===== src/rtl/mem_port_arbiter_if.sv =====
// rtl/mem_port_arbiter_if.sv - requester and memory-macro bus bundle for mem_port_arbiter
//
// Purpose: groups every non-clock signal of the arbiter so that one
// connection carries both requester channels and the macro port.
// Ports (as seen by the arbiter through modport slave):
//   protocol : p_req, p_we, p_addr[5:0], p_sel[2:0], p_wdata[15:0] in;
//              p_ack, p_err, p_rdata[15:0] out
//   sensor   : s_req, s_addr[5:0], s_sel[2:0], s_wdata[15:0] in;
//              s_ack, s_err out
//   control  : tx_enable in; busy out
//   macro    : mem_read_in[15:0] in; mem_data_out[15:0], mem_address[5:0],
//              mem_sel[2:0], PC_B, WE, SE out
// modport master is the mirror image, for whatever drives the requests.
interface mem_port_arbiter_if;
  logic        p_req;
  logic        p_we;
  logic [5:0]  p_addr;
  logic [2:0]  p_sel;
  logic [15:0] p_wdata;
  logic        p_ack;
  logic        p_err;
  logic [15:0] p_rdata;
  logic        s_req;
  logic [5:0]  s_addr;
  logic [2:0]  s_sel;
  logic [15:0] s_wdata;
  logic        s_ack;
  logic        s_err;
  logic        tx_enable;
  logic [15:0] mem_read_in;
  logic [15:0] mem_data_out;
  logic [5:0]  mem_address;
  logic [2:0]  mem_sel;
  logic        PC_B;
  logic        WE;
  logic        SE;
  logic        busy;

  modport slave (
    input  p_req, p_we, p_addr, p_sel, p_wdata,
    output p_ack, p_err, p_rdata,
    input  s_req, s_addr, s_sel, s_wdata,
    output s_ack, s_err,
    input  tx_enable, mem_read_in,
    output mem_data_out, mem_address, mem_sel, PC_B, WE, SE, busy
  );

  modport master (
    output p_req, p_we, p_addr, p_sel, p_wdata,
    input  p_ack, p_err, p_rdata,
    output s_req, s_addr, s_sel, s_wdata,
    input  s_ack, s_err,
    output tx_enable, mem_read_in,
    input  mem_data_out, mem_address, mem_sel, PC_B, WE, SE, busy
  );
endinterface


===== src/rtl/mem_port_arbiter.sv =====
// rtl/mem_port_arbiter.sv - two-requester arbiter and phase sequencer for the tag memory macro port
//
// Purpose: grants one of the protocol or sensor requests at a time and
// runs precharge -> sense/write -> done on the macro, with a starvation
// guard that forces a pending sensor write through after STARVE_LIMIT
// consecutive protocol wins.
// Ports:
//   clk   : system clock
//   reset : asynchronous active-low reset
//   bus   : mem_port_arbiter_if.slave (requester channels + macro port)
module mem_port_arbiter #(
  parameter int PRE_CYC      = 2,
  parameter int SENSE_CYC    = 2,
  parameter int WRITE_CYC    = 4,
  parameter int MEM_WORDS    = 48,
  parameter int STARVE_LIMIT = 3
) (
  input  logic               clk,
  input  logic               reset,
  mem_port_arbiter_if.slave  bus
);

  localparam logic [3:0] PRE_LAST   = 4'(PRE_CYC - 1);
  localparam logic [3:0] SENSE_LAST = 4'(SENSE_CYC - 1);
  localparam logic [3:0] WRITE_LAST = 4'(WRITE_CYC - 1);
  localparam logic [6:0] ADDR_LIM   = 7'(MEM_WORDS);
  localparam logic [3:0] STARVE_MAX = 4'(STARVE_LIMIT);

  typedef enum logic [1:0] {IDLE, PRECH, ACCESS, DONE} state_t;

  state_t      state, state_nx;
  logic [3:0]  cnt, cnt_nx;
  logic [3:0]  starve_cnt;
  logic        own_s;      // latched winner: 1 = sensor
  logic        we_l;       // latched access type
  logic        err_l;      // latched address reject
  logic [5:0]  addr_q;
  logic [2:0]  sel_q;
  logic [15:0] dout_q;
  logic [15:0] rdata_q;

  logic        s_elig, grant_any, grant_s, addr_bad, acc_end;
  logic [5:0]  win_addr;
  logic [3:0]  acc_last;

  // Sensor needs a quiet RF front end; the protocol always wins a tie
  // until the starve counter saturates.
  assign s_elig    = bus.s_req && !bus.tx_enable;
  assign grant_any = bus.p_req || s_elig;
  assign grant_s   = s_elig && (!bus.p_req || starve_cnt == STARVE_MAX);
  assign win_addr  = grant_s ? bus.s_addr : bus.p_addr;
  assign addr_bad  = {1'b0, win_addr} >= ADDR_LIM;
  assign acc_last  = we_l ? WRITE_LAST : SENSE_LAST;
  assign acc_end   = (cnt == acc_last);

  always_ff @(posedge clk or negedge reset) begin
    if (!reset) begin
      state <= IDLE;
      cnt   <= '0;
    end else begin
      state <= state_nx;
      cnt   <= cnt_nx;
    end
  end

  always_comb begin
    state_nx = state;
    cnt_nx   = cnt;
    case (state)
      IDLE: begin
        if (grant_any) begin
          cnt_nx   = '0;
          state_nx = addr_bad ? DONE : PRECH;
        end
      end
      PRECH: begin
        if (cnt == PRE_LAST) begin
          cnt_nx   = '0;
          state_nx = ACCESS;
        end else begin
          cnt_nx = cnt + 4'd1;
        end
      end
      ACCESS: begin
        if (acc_end) begin
          cnt_nx   = '0;
          state_nx = DONE;
        end else begin
          cnt_nx = cnt + 4'd1;
        end
      end
      DONE:    state_nx = IDLE;
      default: state_nx = IDLE;
    endcase
  end

  // Grant-time latching, starve tracking and read capture.
  always_ff @(posedge clk or negedge reset) begin
    if (!reset) begin
      own_s      <= 1'b0;
      we_l       <= 1'b0;
      err_l      <= 1'b0;
      addr_q     <= '0;
      sel_q      <= '0;
      dout_q     <= '0;
      rdata_q    <= '0;
      starve_cnt <= '0;
    end else begin
      if (state == IDLE && grant_any) begin
        own_s <= grant_s;
        we_l  <= grant_s || bus.p_we;
        err_l <= addr_bad;
        // A rejected request leaves the macro-facing outputs untouched.
        if (!addr_bad) begin
          addr_q <= win_addr;
          sel_q  <= grant_s ? bus.s_sel : bus.p_sel;
          if (grant_s)       dout_q <= bus.s_wdata;
          else if (bus.p_we) dout_q <= bus.p_wdata;
          else               dout_q <= '0;
        end
        if (grant_s)
          starve_cnt <= '0;
        else if (s_elig && starve_cnt != STARVE_MAX)
          starve_cnt <= starve_cnt + 4'd1;
      end
      if (state == ACCESS && !we_l && !own_s && cnt == SENSE_LAST)
        rdata_q <= bus.mem_read_in;
    end
  end

  // Strobes decode straight from state so reset drops them at once.
  assign bus.PC_B         = (state != PRECH);
  assign bus.WE           = (state == ACCESS) && we_l;
  assign bus.SE           = (state == ACCESS) && !we_l;
  assign bus.busy         = (state != IDLE);
  assign bus.p_ack        = (state == DONE) && !own_s;
  assign bus.p_err        = (state == DONE) && !own_s && err_l;
  assign bus.s_ack        = (state == DONE) && own_s;
  assign bus.s_err        = (state == DONE) && own_s && err_l;
  assign bus.p_rdata      = rdata_q;
  assign bus.mem_address  = addr_q;
  assign bus.mem_sel      = sel_q;
  assign bus.mem_data_out = dout_q;

endmodule


===== src/flat_wrapper.sv =====
// flat-port wrapper written by rule: the top's interface ports become plain ports
module mem_port_arbiter_flat 
#(
  parameter int PRE_CYC      = 2,
  parameter int SENSE_CYC    = 2,
  parameter int WRITE_CYC    = 4,
  parameter int MEM_WORDS    = 48,
  parameter int STARVE_LIMIT = 3
)
  (clk, reset, bus_p_req, bus_p_we, bus_p_addr, bus_p_sel, bus_p_wdata, bus_p_ack, bus_p_err, bus_p_rdata, bus_s_req, bus_s_addr, bus_s_sel, bus_s_wdata, bus_s_ack, bus_s_err, bus_tx_enable, bus_mem_read_in, bus_mem_data_out, bus_mem_address, bus_mem_sel, bus_PC_B, bus_WE, bus_SE, bus_busy);
  mem_port_arbiter_if bus_i ();
  input  logic clk;
  input  logic reset;
  input wire logic [$bits(bus_i.p_req)-1:0] bus_p_req;
  input wire logic [$bits(bus_i.p_we)-1:0] bus_p_we;
  input wire logic [$bits(bus_i.p_addr)-1:0] bus_p_addr;
  input wire logic [$bits(bus_i.p_sel)-1:0] bus_p_sel;
  input wire logic [$bits(bus_i.p_wdata)-1:0] bus_p_wdata;
  output wire logic [$bits(bus_i.p_ack)-1:0] bus_p_ack;
  output wire logic [$bits(bus_i.p_err)-1:0] bus_p_err;
  output wire logic [$bits(bus_i.p_rdata)-1:0] bus_p_rdata;
  input wire logic [$bits(bus_i.s_req)-1:0] bus_s_req;
  input wire logic [$bits(bus_i.s_addr)-1:0] bus_s_addr;
  input wire logic [$bits(bus_i.s_sel)-1:0] bus_s_sel;
  input wire logic [$bits(bus_i.s_wdata)-1:0] bus_s_wdata;
  output wire logic [$bits(bus_i.s_ack)-1:0] bus_s_ack;
  output wire logic [$bits(bus_i.s_err)-1:0] bus_s_err;
  input wire logic [$bits(bus_i.tx_enable)-1:0] bus_tx_enable;
  input wire logic [$bits(bus_i.mem_read_in)-1:0] bus_mem_read_in;
  output wire logic [$bits(bus_i.mem_data_out)-1:0] bus_mem_data_out;
  output wire logic [$bits(bus_i.mem_address)-1:0] bus_mem_address;
  output wire logic [$bits(bus_i.mem_sel)-1:0] bus_mem_sel;
  output wire logic [$bits(bus_i.PC_B)-1:0] bus_PC_B;
  output wire logic [$bits(bus_i.WE)-1:0] bus_WE;
  output wire logic [$bits(bus_i.SE)-1:0] bus_SE;
  output wire logic [$bits(bus_i.busy)-1:0] bus_busy;
  assign bus_i.p_req = bus_p_req;
  assign bus_i.p_we = bus_p_we;
  assign bus_i.p_addr = bus_p_addr;
  assign bus_i.p_sel = bus_p_sel;
  assign bus_i.p_wdata = bus_p_wdata;
  assign bus_p_ack = bus_i.p_ack;
  assign bus_p_err = bus_i.p_err;
  assign bus_p_rdata = bus_i.p_rdata;
  assign bus_i.s_req = bus_s_req;
  assign bus_i.s_addr = bus_s_addr;
  assign bus_i.s_sel = bus_s_sel;
  assign bus_i.s_wdata = bus_s_wdata;
  assign bus_s_ack = bus_i.s_ack;
  assign bus_s_err = bus_i.s_err;
  assign bus_i.tx_enable = bus_tx_enable;
  assign bus_i.mem_read_in = bus_mem_read_in;
  assign bus_mem_data_out = bus_i.mem_data_out;
  assign bus_mem_address = bus_i.mem_address;
  assign bus_mem_sel = bus_i.mem_sel;
  assign bus_PC_B = bus_i.PC_B;
  assign bus_WE = bus_i.WE;
  assign bus_SE = bus_i.SE;
  assign bus_busy = bus_i.busy;
  mem_port_arbiter #(.PRE_CYC(PRE_CYC), .SENSE_CYC(SENSE_CYC), .WRITE_CYC(WRITE_CYC), .MEM_WORDS(MEM_WORDS), .STARVE_LIMIT(STARVE_LIMIT)) u_core (.clk(clk), .reset(reset), .bus(bus_i));
endmodule

===== config.mk =====
export PLATFORM = asap7
export DESIGN_NAME = mem_port_arbiter_flat
export DESIGN_NICKNAME = d
export VERILOG_FILES = /design/src/rtl/mem_port_arbiter_if.sv /design/src/rtl/mem_port_arbiter.sv /design/src/flat_wrapper.sv
export SDC_FILE = /design/constraint.sdc
export NUM_CORES = 1
export LEC_CHECK = 0
export ABC_AREA = 1
export ABC_CLOCK_PERIOD_IN_PS = 187
export BUFFER_PORTS_ARGS = -buffer_cell BUFx4_ASAP7_75t_R
export CORE_MARGIN = 2
export CORE_UTILIZATION = 48
export CORNER = BC
export DETAILED_ROUTE_END_ITERATION = 8
export PLACE_DENSITY = 0.85
export SLEW_MARGIN = 5
export SYNTH_ARGS = -nofsm -noshare
export SYNTH_HDL_FRONTEND = slang
export SYNTH_SLANG_ARGS = --single-unit

===== constraint.sdc =====
# times in ps, capacitances in fF
create_clock -name clk -period 187 [get_ports clk]
set_input_delay 9.35 -clock clk [delete_from_list [all_inputs] [get_ports clk]]
set_output_delay 9.35 -clock clk [all_outputs]
set_load 10 [all_outputs]

==> results of run 1 <==
-- cells in the mapped netlist --
library cell / n
AND2x2: 6
AND2x4: 1
AND3x1: 22
AO21x1: 24
AO22x1: 2
AOI211x1: 1
AOI21x1: 23
BUFx2: 8
BUFx3: 4
BUFx4f: 2
BUFx6f: 5
DFFASRHQNx1: 54
INVx1: 71
INVx2: 2
INVx3: 1
NAND2x1: 58
NAND2x2: 4
NAND3x1: 26
NOR2x1: 28
NOR2x2: 2
NOR3x1: 2
OA211x2: 1
OA21x2: 5
OAI21x1: 38
TIEHIx1: 1
XOR2x2: 2
-- through the flow --
step | instance area (sq um) | hold WS (ps) | worst slack, ps | total power, mW
floorplan | 54.5 | -7.55 | -15.7 | 2.41
global placement | 70.6 | 28.6 | -4.80 | 2.95
detailed placement | 70.6 | 28.0 | -9.66 | 2.98
CTS | 81.7 | 0.0497 | -16.8 | 3.35
global route | 85.5 | 0.986 | -28.0 | 3.62
finish | 85.5 | 1.57 | -24.1 | 3.53
-- power by group through the flow --
stage | Clock (mW) | Combinational [mW] | Sequential, mW
finish | 0.220 | 2.52 | 0.783
global route | 0.233 | 2.60 | 0.792
CTS | 0.220 | 2.35 | 0.779
detailed placement | 0 | 2.18 | 0.801
global placement | 0 | 2.16 | 0.796
floorplan | 0 | 1.61 | 0.801
-- cell families (layout without fill, tap and decap cells) --
kind of cell / after synthesis / count (layout) / synth area share
xor+xnor: 2 / 2 / 0.00619
flops: 54 / 54 / 0.395
other cells: 1 / 54 / 0.000845
buf+inv: 93 / 392 / 0.100
compound gates: 94 / 94 / 0.198
simple gates: 149 / 149 / 0.299
-- worst max-delay path: stages (launching register included) --
cell and delay, ps:
DFFASRHQNx1 54, INVx2 11, NAND2x2 11, OAI21x1 19, NAND2x2 29, BUFx6f 23, NAND2x1 11, OAI21x1 9
OAI21x1 13, NAND2x2 10
-- routing by layer --
layer  GRT usage  up-vias
M4        0.0227       81
M1             -     1880
M2         0.171     2697
M5        0.0399        0
M6             0        0
M7       0.00247        -
M3         0.188      351
-- how the worst max path moves through the flow --
stage                                     start                                      to  cells after the start
3_3_place_gp   u_core.starve_cnt[0]$_DFFE_PN0P_        u_core.starve_cnt[1]$_DFFE_PN0P_                      8
6_report       u_core.starve_cnt[1]$_DFFE_PN0P_   u_core.bus.mem_address[2]$_DFFE_PN0P_                      9
2_1_floorplan       u_core.state[1]$_DFFE_PN0P_   u_core.bus.mem_address[2]$_DFFE_PN0P_                      7
4_1_cts        u_core.starve_cnt[1]$_DFFE_PN0P_   u_core.bus.mem_address[2]$_DFFE_PN0P_                      9
5_1_grt        u_core.starve_cnt[1]$_DFFE_PN0P_  u_core.bus.mem_data_out[3]$_DFFE_PN0P_                      9
3_5_place_dp   u_core.starve_cnt[0]$_DFFE_PN0P_  u_core.bus.mem_data_out[7]$_DFFE_PN0P_                      9
-- registers in the layout, indices dropped and copies added (netlist names), 2 cells and up --
name,cells
u_core.starve_cnt,4
u_core.bus.mem_address,6
u_core.state,2
u_core.bus.mem_data_out,16
u_core.cnt,4
u_core.bus.mem_sel,3
u_core.bus.p_rdata,16
-- final cells by class --
| class | instances | area (sq um) |
|---|---|---|
| Sequential cell | 54 | 20.5 |
| Tap cell | 74 | 2.16 |
| Tie cell | 54 | 2.36 |
| Multi-Input combinational cell | 245 | 27.1 |
| Fill cell | 376 | 17.5 |
| Clock inverter | 3 | 0.744 |
| Timing Repair Buffer | 310 | 28.9 |
| Inverter | 74 | 3.41 |
| Clock buffer | 5 | 0.365 |
-- what timing repair did --
action                                  4_1_cts  5_1_grt
hold buffers                                111        9
setup buffers                                10       20
cloned                                        2        2
endpoints found under the setup margin       40       53
pin swaps                                     7        9
endpoints found under the hold margin        94        8
resized for setup                            29       30
==> results.md, run 1 <==
- Switching share of power: 0.502
- CTS Buf Count: 5
- Count of cell types in the netlist: 26
- Fmax: 4.74 GHz
- First-pass GRT wire length: 2380 um
- Num rows: 37
- Share of power burned in registers: 0.222
- Fin crit period: 211 ps
- M4 WL: 163 um
- RSZ-0062 raised after global routing: true
- Clock insertion delay at the later pin of the skew report: 47 ps
- Die Width: 14.4 um
- Vias in the first global route: 4769
- R2r worst-path depth: 9
- M3 wire length: 901 um
- Final net count: 816
- Startpoint Class: register
- Clock Pin Slew Worst Setup and Hold Paths: 43 ps
- Die height: 14.4 um
- Commonest non-fill, non-tap cell in the layout: BUFx2
- Least-Margin Pin Slew: 204 ps
- Final Hold Fails: 0
- Final core utilization: 0.830
- Die footprint: 207 sq um
- Worst EP arrival: 243 ps
- GRT Residual Overflow: 0
- Reg2reg end: u_core.bus.mem_address[2]$_DFFE_PN0P_
- # diodes: 0
- Vias: 5009
- Clk_skew: 6.31 ps
- WL/cell: 2.04 um
- Fin crit share: 1.13
- Total track usage: 0.0873
- Post-route ant nets: 0
- Number of setup violations in the final report: 35
- RePlAce Congestion: 0.530
- Failing checks: setup timing
- CORE AREA: 103 sq um
- Commonest non-fill, non-tap cells in the layout: BUFx2, BUFx4, INVx1, DFFASRHQNx1, TIEHIx1
- Outcome: finished, violations left
- IO Count: 121
- Hold EP: u_core.bus.mem_data_out[15]$_DFFE_PN0P_
- R2R setup slack: -24 ps
- Power share of the clock group: 0.062
- Largest cells by area after synthesis: DFFASRHQNx1, NAND2x1, OAI21x1
- Top-area cell type share of the netlist area: 0.395
- Area delta synth->final: 65.1%
- Post-DR vias/cell: 6.12
- CTS Buffer Depth: 2
- Max_cap viols: 0
- Top sig layer: M5
- Number of cells produced by synthesis: 393
- Yosys reg bits: 54
- Setup_tns: -507 ps
- Hold path start: bus_p_wdata[15]
- Crit end category: register
- Combinational share of power: 0.716
- Port Buffers: 120
- HPWL after DPL: 1030 um
- R2R Path Start: u_core.starve_cnt[1]$_DFFE_PN0P_
- Lkg Pwr: 50.3 nW
- WL M2: 507 um
- Final WL: 1670 um
- Synth warnings: 1
- Worst EP required: 218 ps
- H-tree depth: 2
- P_sw: 1.77 mW
- Cells after DPL: 657
- Hold depth: 6
- Largest fanout on the critical path: 7
- CTS sink count: 54
- Internal: 1.76 mW
- DRT iter0 DRCs: 49
- Largest net degree at the start of global routing: 55
- Hold WC Path Type: input pin to register
- Setup WS post-layout: -24.1 ps
- Layout cell share with drive strength beyond 1: 0.486
- Setup CP Type: register to register
- DR pass1 iterations: 3
- Seq/Total Area, Yosys: 0.395
- Slew Limit Fails: 0
- Drt drc: 0
- Clock root buffer: BUFx2
- Mapped Area: 51.8 sq um
- Starting density of the core: 0.503
- Final Non-Filler Cells: 819
- Mapped Avg Cell Area: 0.132 sq um
- Pwr/cell area: 41300 mW/mm^2
- Max_slew headroom: 0.364
- Leading area contributor after synthesis: DFFASRHQNx1
- CTS tree: built
- Maximum vdd drop: 21000 uV
No activity file was read; power rests on OpenSTA's default activity.
==> run 2, diff against run 1 <==
ABC_AREA = 0   (was 1)
CORE_UTILIZATION = 47   (was 48)
==> run 2 against run 1 <==
Net effect: the run still ends with setup timing unresolved; sequential cell count stayed put; critical path depth is 3 lower; clock power is 2% higher; die area is 7.0% lower; maximum frequency is 8.5% higher; cell count is 19% lower; count of clock-buffer cells in the layout is 1 higher; largest power group unchanged.
==> results.md, run 2 <==
- CP max stage delay: 49 ps
- Port Buffers: 120
- Die footprint: 193 sq um
- Failing checks: setup timing
- Ys async rst share: 1.00
- Post-route ant nets: 0
- Maximum vdd drop: 16200 uV
- # diodes: 0
- DP Worst Slack: -14.9 ps
- Post-layout instance area: 70.8 sq um
- Yosys reg bits: 54
- Share of power burned in registers: 0.255
- Combinational share of power: 0.676
- Outcome: finished, violations left
- IO Count: 121
- Setup CP Type: register to output pin
- Die Width: 13.9 um
- GRT Residual Overflow: 0
- Max_slew headroom: 0.428
- Worst EP required: 178 ps
- Power share of the clock group: 0.069
- Startpoint Class: register
- Cells after DPL: 581
- Crit path cell chain: BUFx3 > OR2x2 > BUFx6f > OR3x1 > INVx1 > BUFx6f
- Top-area cell type share of the netlist area: 0.446
- Num rows: 35
- H-tree depth: 2
- Die height: 13.9 um
- CTS Buf Count: 5
- CTS tree: built
- HPWL after DPL: 985 um
- Drt drc: 0
- Largest cells by area after synthesis: DFFASRHQNx1, AO21x1, OA21x2
- First-pass GRT wire length: 2040 um
- DR pass1 iterations: 3
- CTS sink count: 54
- Vias: 4291
- Commonest non-fill, non-tap cells in the layout: BUFx4, BUFx2, INVx1, DFFASRHQNx1, TIEHIx1
- RePlAce Congestion: 0.553
- Post-Place Cell Area: 62.4 sq um
- WL/cell: 2.08 um
- Fin crit share: 1.04
- Seq/Total Area, Yosys: 0.446
- Starting density of the core: 0.497
- R2R setup slack: -7 ps
- WL M2: 442 um
- Least-Margin Pin Slew: 183 ps
- Clock Pin Slew Worst Setup and Hold Paths: 37 ps
- Commonest non-fill, non-tap cell in the layout: BUFx4
- Clock root buffer: BUFx2
- Setup_tns: -70.9 ps
- Post-synth top cells: INVx1, DFFASRHQNx1, AO21x1
- RSZ-0062 raised after global routing: true
- Slew Limit Fails: 0
- Final WL: 1380 um
- Worst EP arrival: 185 ps
- Vias in the first global route: 4036
- Setup WS post-layout: -7.57 ps
- Count of cell types in the netlist: 34
- Lkg Pwr: 40.1 nW
- DRT iter0 DRCs: 116
- Mapped Avg Cell Area: 0.135 sq um
- Mapped Area: 45.9 sq um
- Hold WC Path Type: input pin to register
- Largest fanout on the critical path: 2
- Clk_skew: 5.06 ps
- Top-count cell post-synth: INVx1
- Number of cells produced by synthesis: 341
- Total power: 3.27 mW
- Final net count: 666
- Layout cell share with drive strength beyond 1: 0.501
- Crit end category: output pin
- Pwr/cell area: 46200 mW/mm^2
- CTS Buffer Depth: 2
- Internal: 1.75 mW
- Total track usage: 0.0797
- Critical path's most frequent cell: BUFx6f
- Most common flop cell mapped by yosys: DFFASRHQNx1
- Leading area contributor after synthesis: DFFASRHQNx1
- Switching share of power: 0.465
- Number of setup violations in the final report: 18
- Max_cap viols: 0
- Synth warnings: 1
- Clock insertion delay at the later pin of the skew report: 44 ps
- Slowest cell on crit path: DFFASRHQNx1
- CORE AREA: 92.4 sq um
- Final Non-Filler Cells: 665
- M4 WL: 182 um
- Fmax: 5.14 GHz
- Post-DR vias/cell: 6.45
- Final core utilization: 0.766
- Largest net degree at the start of global routing: 55
- P_sw: 1.52 mW
- Fin crit period: 195 ps
- M3 wire length: 688 um
- Worst hold margin: 2.98 ps
- Area delta synth->final: 54.3%
- Final Hold Fails: 0
run 2: changes by cell type after synthesis, sizes merged, moves of 16 or more:
cell | before | now
AOI21 | 23 | 3
INV | 74 | 57
NAND2 | 62 | 11
NAND3 | 26 | 0
OA21 | 5 | 30
OA211 | 1 | 17
OAI21 | 38 | 3
OR5 | 0 | 16
run 2: worst paths after layout:
| check | startpoint | end | cells after the start |
|---|---|---|---|
| min | bus_s_sel[1] | u_core.bus.mem_sel[1]$_DFFE_PN0P_ | 4 |
| max reg2reg | u_core.state[0]$_DFFE_PN0P_ | u_core.bus.p_rdata[14]$_DFFE_PN0P_ | 6 |
| max in group asynchronous | reset | u_core.bus.mem_data_out[3]$_DFFE_PN0P_ | 3 |
| max | u_core.state[0]$_DFFE_PN0P_ | bus_s_err | 6 |
| min reg2reg | u_core.bus.mem_address[4]$_DFFE_PN0P_ | u_core.bus.mem_address[4]$_DFFE_PN0P_ | 1 |
| min in group asynchronous | reset | u_core.cnt[1]$_DFFE_PN0P_ | 3 |
run 2: kinds of logic after synthesis:
| logic type | share of synthesized area |
|---|---|
| flops | 0.446 |
| compound gates | 0.227 |
| buf+inv | 0.100 |
| other cells | 0.000954 |
| simple gates | 0.215 |
| xor+xnor | 0.0105 |
run 2: worst max-delay path, delay by kind of cell (launching register included):
kind,cells,cell delay (ps)
buffers and inverters,4,54
flip-flops,1,49
AND/OR/NAND/NOR,2,36
run 2: cell type report:
type | instances | area, sq um
fillers | 422 | 21.6
multi-input cells | 208 | 21.4
repair buffers | 214 | 21.2
flip-flops and latches | 54 | 20.5
inverters | 57 | 2.58
tie cells | 54 | 2.36
well taps | 70 | 2.04
clock buffers | 6 | 0.598
clock inverters | 2 | 0.175
run 2: what timing repair did:
action                                 CTS  global route
setup buffers                            9            12
gates cloned                             0             8
pin swaps                                7            17
hold buffers                            47             0
endpoints found under the hold margin   82             0
resized for setup                       14            30
setup endpoints to repair               29            47
run 2: power groups by stage:
stage	sequential, mW	combinational [mW]	clock [mW]
detailed placement	0.852	2.03	0
global route	0.845	2.28	0.239
global placement	0.845	2.01	0
floorplan	0.835	1.52	0
CTS	0.833	2.11	0.229
finish	0.835	2.21	0.225
run 2: metal layers:
| layer | track usage | part of all wire | up-vias |
|---|---|---|---|
| M7 | 0 | 0 | - |
| M6 | 0 | 0 | 0 |
| M5 | 0.0262 | 0.050 | 0 |
| M4 | 0.0404 | 0.13 | 75 |
| M3 | 0.167 | 0.50 | 349 |
| M2 | 0.155 | 0.32 | 2247 |
| M1 | - | - | 1620 |
==> run 3, diff against run 2 <==
ABC_CLOCK_PERIOD_IN_PS = 230   (was 187)
CORE_UTILIZATION = 49   (was 47)
CTS_CLUSTER_DIAMETER = 30   (was default)
REMOVE_ABC_BUFFERS = 1   (was default)
clock period = 230 ps   (was 187 ps; I/O delays follow)
==> run 3 against run 2 <==
Net effect: the run now ends clean; global-route usage is essentially flat; clock power down 22%; cell count fell by 5.9%; largest power group unchanged.
==> results.md, run 3 (same netlist as run 2, synthesis figures left out) <==
- Outcome: complete, no violations
- Post-Place Cell Area: 61.1 sq um
- HPWL after DPL: 925 um
- Largest fanout on the critical path: 18
- Post-DR vias/cell: 6.46
- Critical path's most frequent cell: OA21x2
- Worst EP arrival: 257 ps
- Total power: 2.47 mW
- Fin crit share: 0.973
- Internal: 1.28 mW
- Switching share of power: 0.482
- Drt drc: 0
- WL M2: 413 um
- CTS Buffer Depth: 2
- Final net count: 627
- Area delta synth->final: 42.9%
- Slew Limit Fails: 0
- Setup CP Type: register to register
- Layer with the highest usage: M2
- Slowest cell on crit path: DFFASRHQNx1
- M3 wire length: 571 um
- CORE AREA: 90.8 sq um
- Critical path buffer and inverter count: 0
- Crit path cell chain: OR2x6 > OA21x2 > NOR2x1 > OR5x1 > OA21x2
- Commonest non-fill, non-tap cells in the layout: BUFx4, INVx1, BUFx2, DFFASRHQNx1, TIEHIx1
- Setup_tns: 0 ps
- WL/cell: 1.98 um
- Worst EP required: 263 ps
- Die footprint: 187 sq um
- Power share of the clock group: 0.071
- CTS sink count: 54
- M3 Resource Use GR: 0.158
- RSZ-0062 raised after global routing: false
- DP Worst Slack: 20.4 ps
- CP max stage delay: 57 ps
- Total track usage: 0.0799
- Port Buffers: 120
- Max_slew headroom: 0.449
- Share of power burned in registers: 0.283
- Vias in the first global route: 3887
- Cells after DPL: 569
- Worst hold margin: 2.11 ps
- Post-route ant nets: 0
- Pwr/cell area: 37700 mW/mm^2
- Final Hold Fails: 0
- Maximum vdd drop: 11100 uV
- P_sw: 1.19 mW
- GRT Residual Overflow: 0
- Final WL: 1240 um
- CTS tree: built
- DRT iter0 DRCs: 76
- Final core utilization: 0.722
- Num rows: 35
- Crit. Startpoint: u_core.starve_cnt[0]$_DFFE_PN0P_
- Hold WC Path Type: input pin to register
- # diodes: 0
- Worst path top cell family by delay: simple AND/OR/NAND/NOR gates
- Clock root buffer: BUFx2
- Clock Pin Slew Worst Setup and Hold Paths: 42 ps
- Max_cap viols: 0
- Largest net degree at the start of global routing: 55
- R2R Path Start: u_core.starve_cnt[0]$_DFFE_PN0P_
- Least-Margin Pin Slew: 176 ps
- Final Non-Filler Cells: 626
- Die height: 13.7 um
- Die Width: 13.7 um
- Starting density of the core: 0.505
- Setup bufs post-CTS: 0
- Crit end category: register
- Fin crit period: 224 ps
- H-tree depth: 2
- Post-layout instance area: 65.6 sq um
- First-pass GRT wire length: 1940 um
- Commonest non-fill, non-tap cell in the layout: BUFx4
- Startpoint Class: register
- M2 Track Usage GR: 0.167
- M4 usage: 0.0399
- Combinational share of power: 0.647
- Clock insertion delay at the later pin of the skew report: 46 ps
- Hold path start: bus_s_addr[2]
- Lkg Pwr: 33.8 nW
- DR pass1 iterations: 4
- Setup WS post-layout: 6.13 ps
- Number of setup violations in the final report: 0
- Layout cell share with drive strength beyond 1: 0.451
- M4 WL: 182 um
- RePlAce Congestion: 0.581
- IO Count: 121
- Vias: 4042
- Fmax: 4.47 GHz
- CTS Buf Count: 5
- Clk_skew: 5.54 ps
[run 3: path summary, 6_finish.rpt]
path / end / slack, ps / depth (start not counted)
min in group asynchronous: u_core.bus.p_rdata[6]$_DFFE_PN0P_ / 21 / 3
max in group asynchronous: u_core.cnt[1]$_DFFE_PN0P_ / 169 / 3
worst max register to register: u_core.bus.mem_data_out[14]$_DFFE_PN0P_ / 6 / 5
worst min-delay path: u_core.bus.mem_address[2]$_DFFE_PN0P_ / 2 / 4
worst min register to register: u_core.err_l$_DFFE_PN0P_ / 43 / 1
worst max-delay path: u_core.bus.mem_data_out[14]$_DFFE_PN0P_ / 6 / 5
[run 3: per-layer routing]
layer | share of wire | vias to the layer above
M1 | - | 1541
M3 | 0.46 | 330
M5 | 0.057 | 0
M6 | 0 | 0
M7 | 0 | -
M4 | 0.15 | 55
M2 | 0.33 | 2116
[run 3: what timing repair did]
action | in CTS | in global routing
hold buffers | 47 | 2
resized for setup | 0 | 0
endpoints found under the hold margin | 82 | 2
[run 3: cell type report]
cell class	instances	area (sq um)
Timing Repair Buffer	176	16.5
Inverter	57	2.54
Fill cell	463	25.3
Multi-Input combinational cell	207	20.7
Sequential cell	54	20.5
Tap cell	70	2.04
Tie cell	54	2.36
Clock inverter	3	0.554
Clock buffer	5	0.365
[run 3: worst reg2reg max path: stages, from the launching register on]
cell         delay [ps]
DFFASRHQNx1          57
OR2x6                26
OA21x2               32
NOR2x1               46
OR5x1                34
OA21x2               16
[run 3: power groups by stage]
stage	Clock (mW)	Sequential, mW	Combinational (mW)
global route	0.186	0.710	1.65
finish	0.175	0.700	1.60
floorplan	0	0.697	1.17
CTS	0.176	0.699	1.60
detailed placement	0	0.710	1.58
global placement	0	0.706	1.57
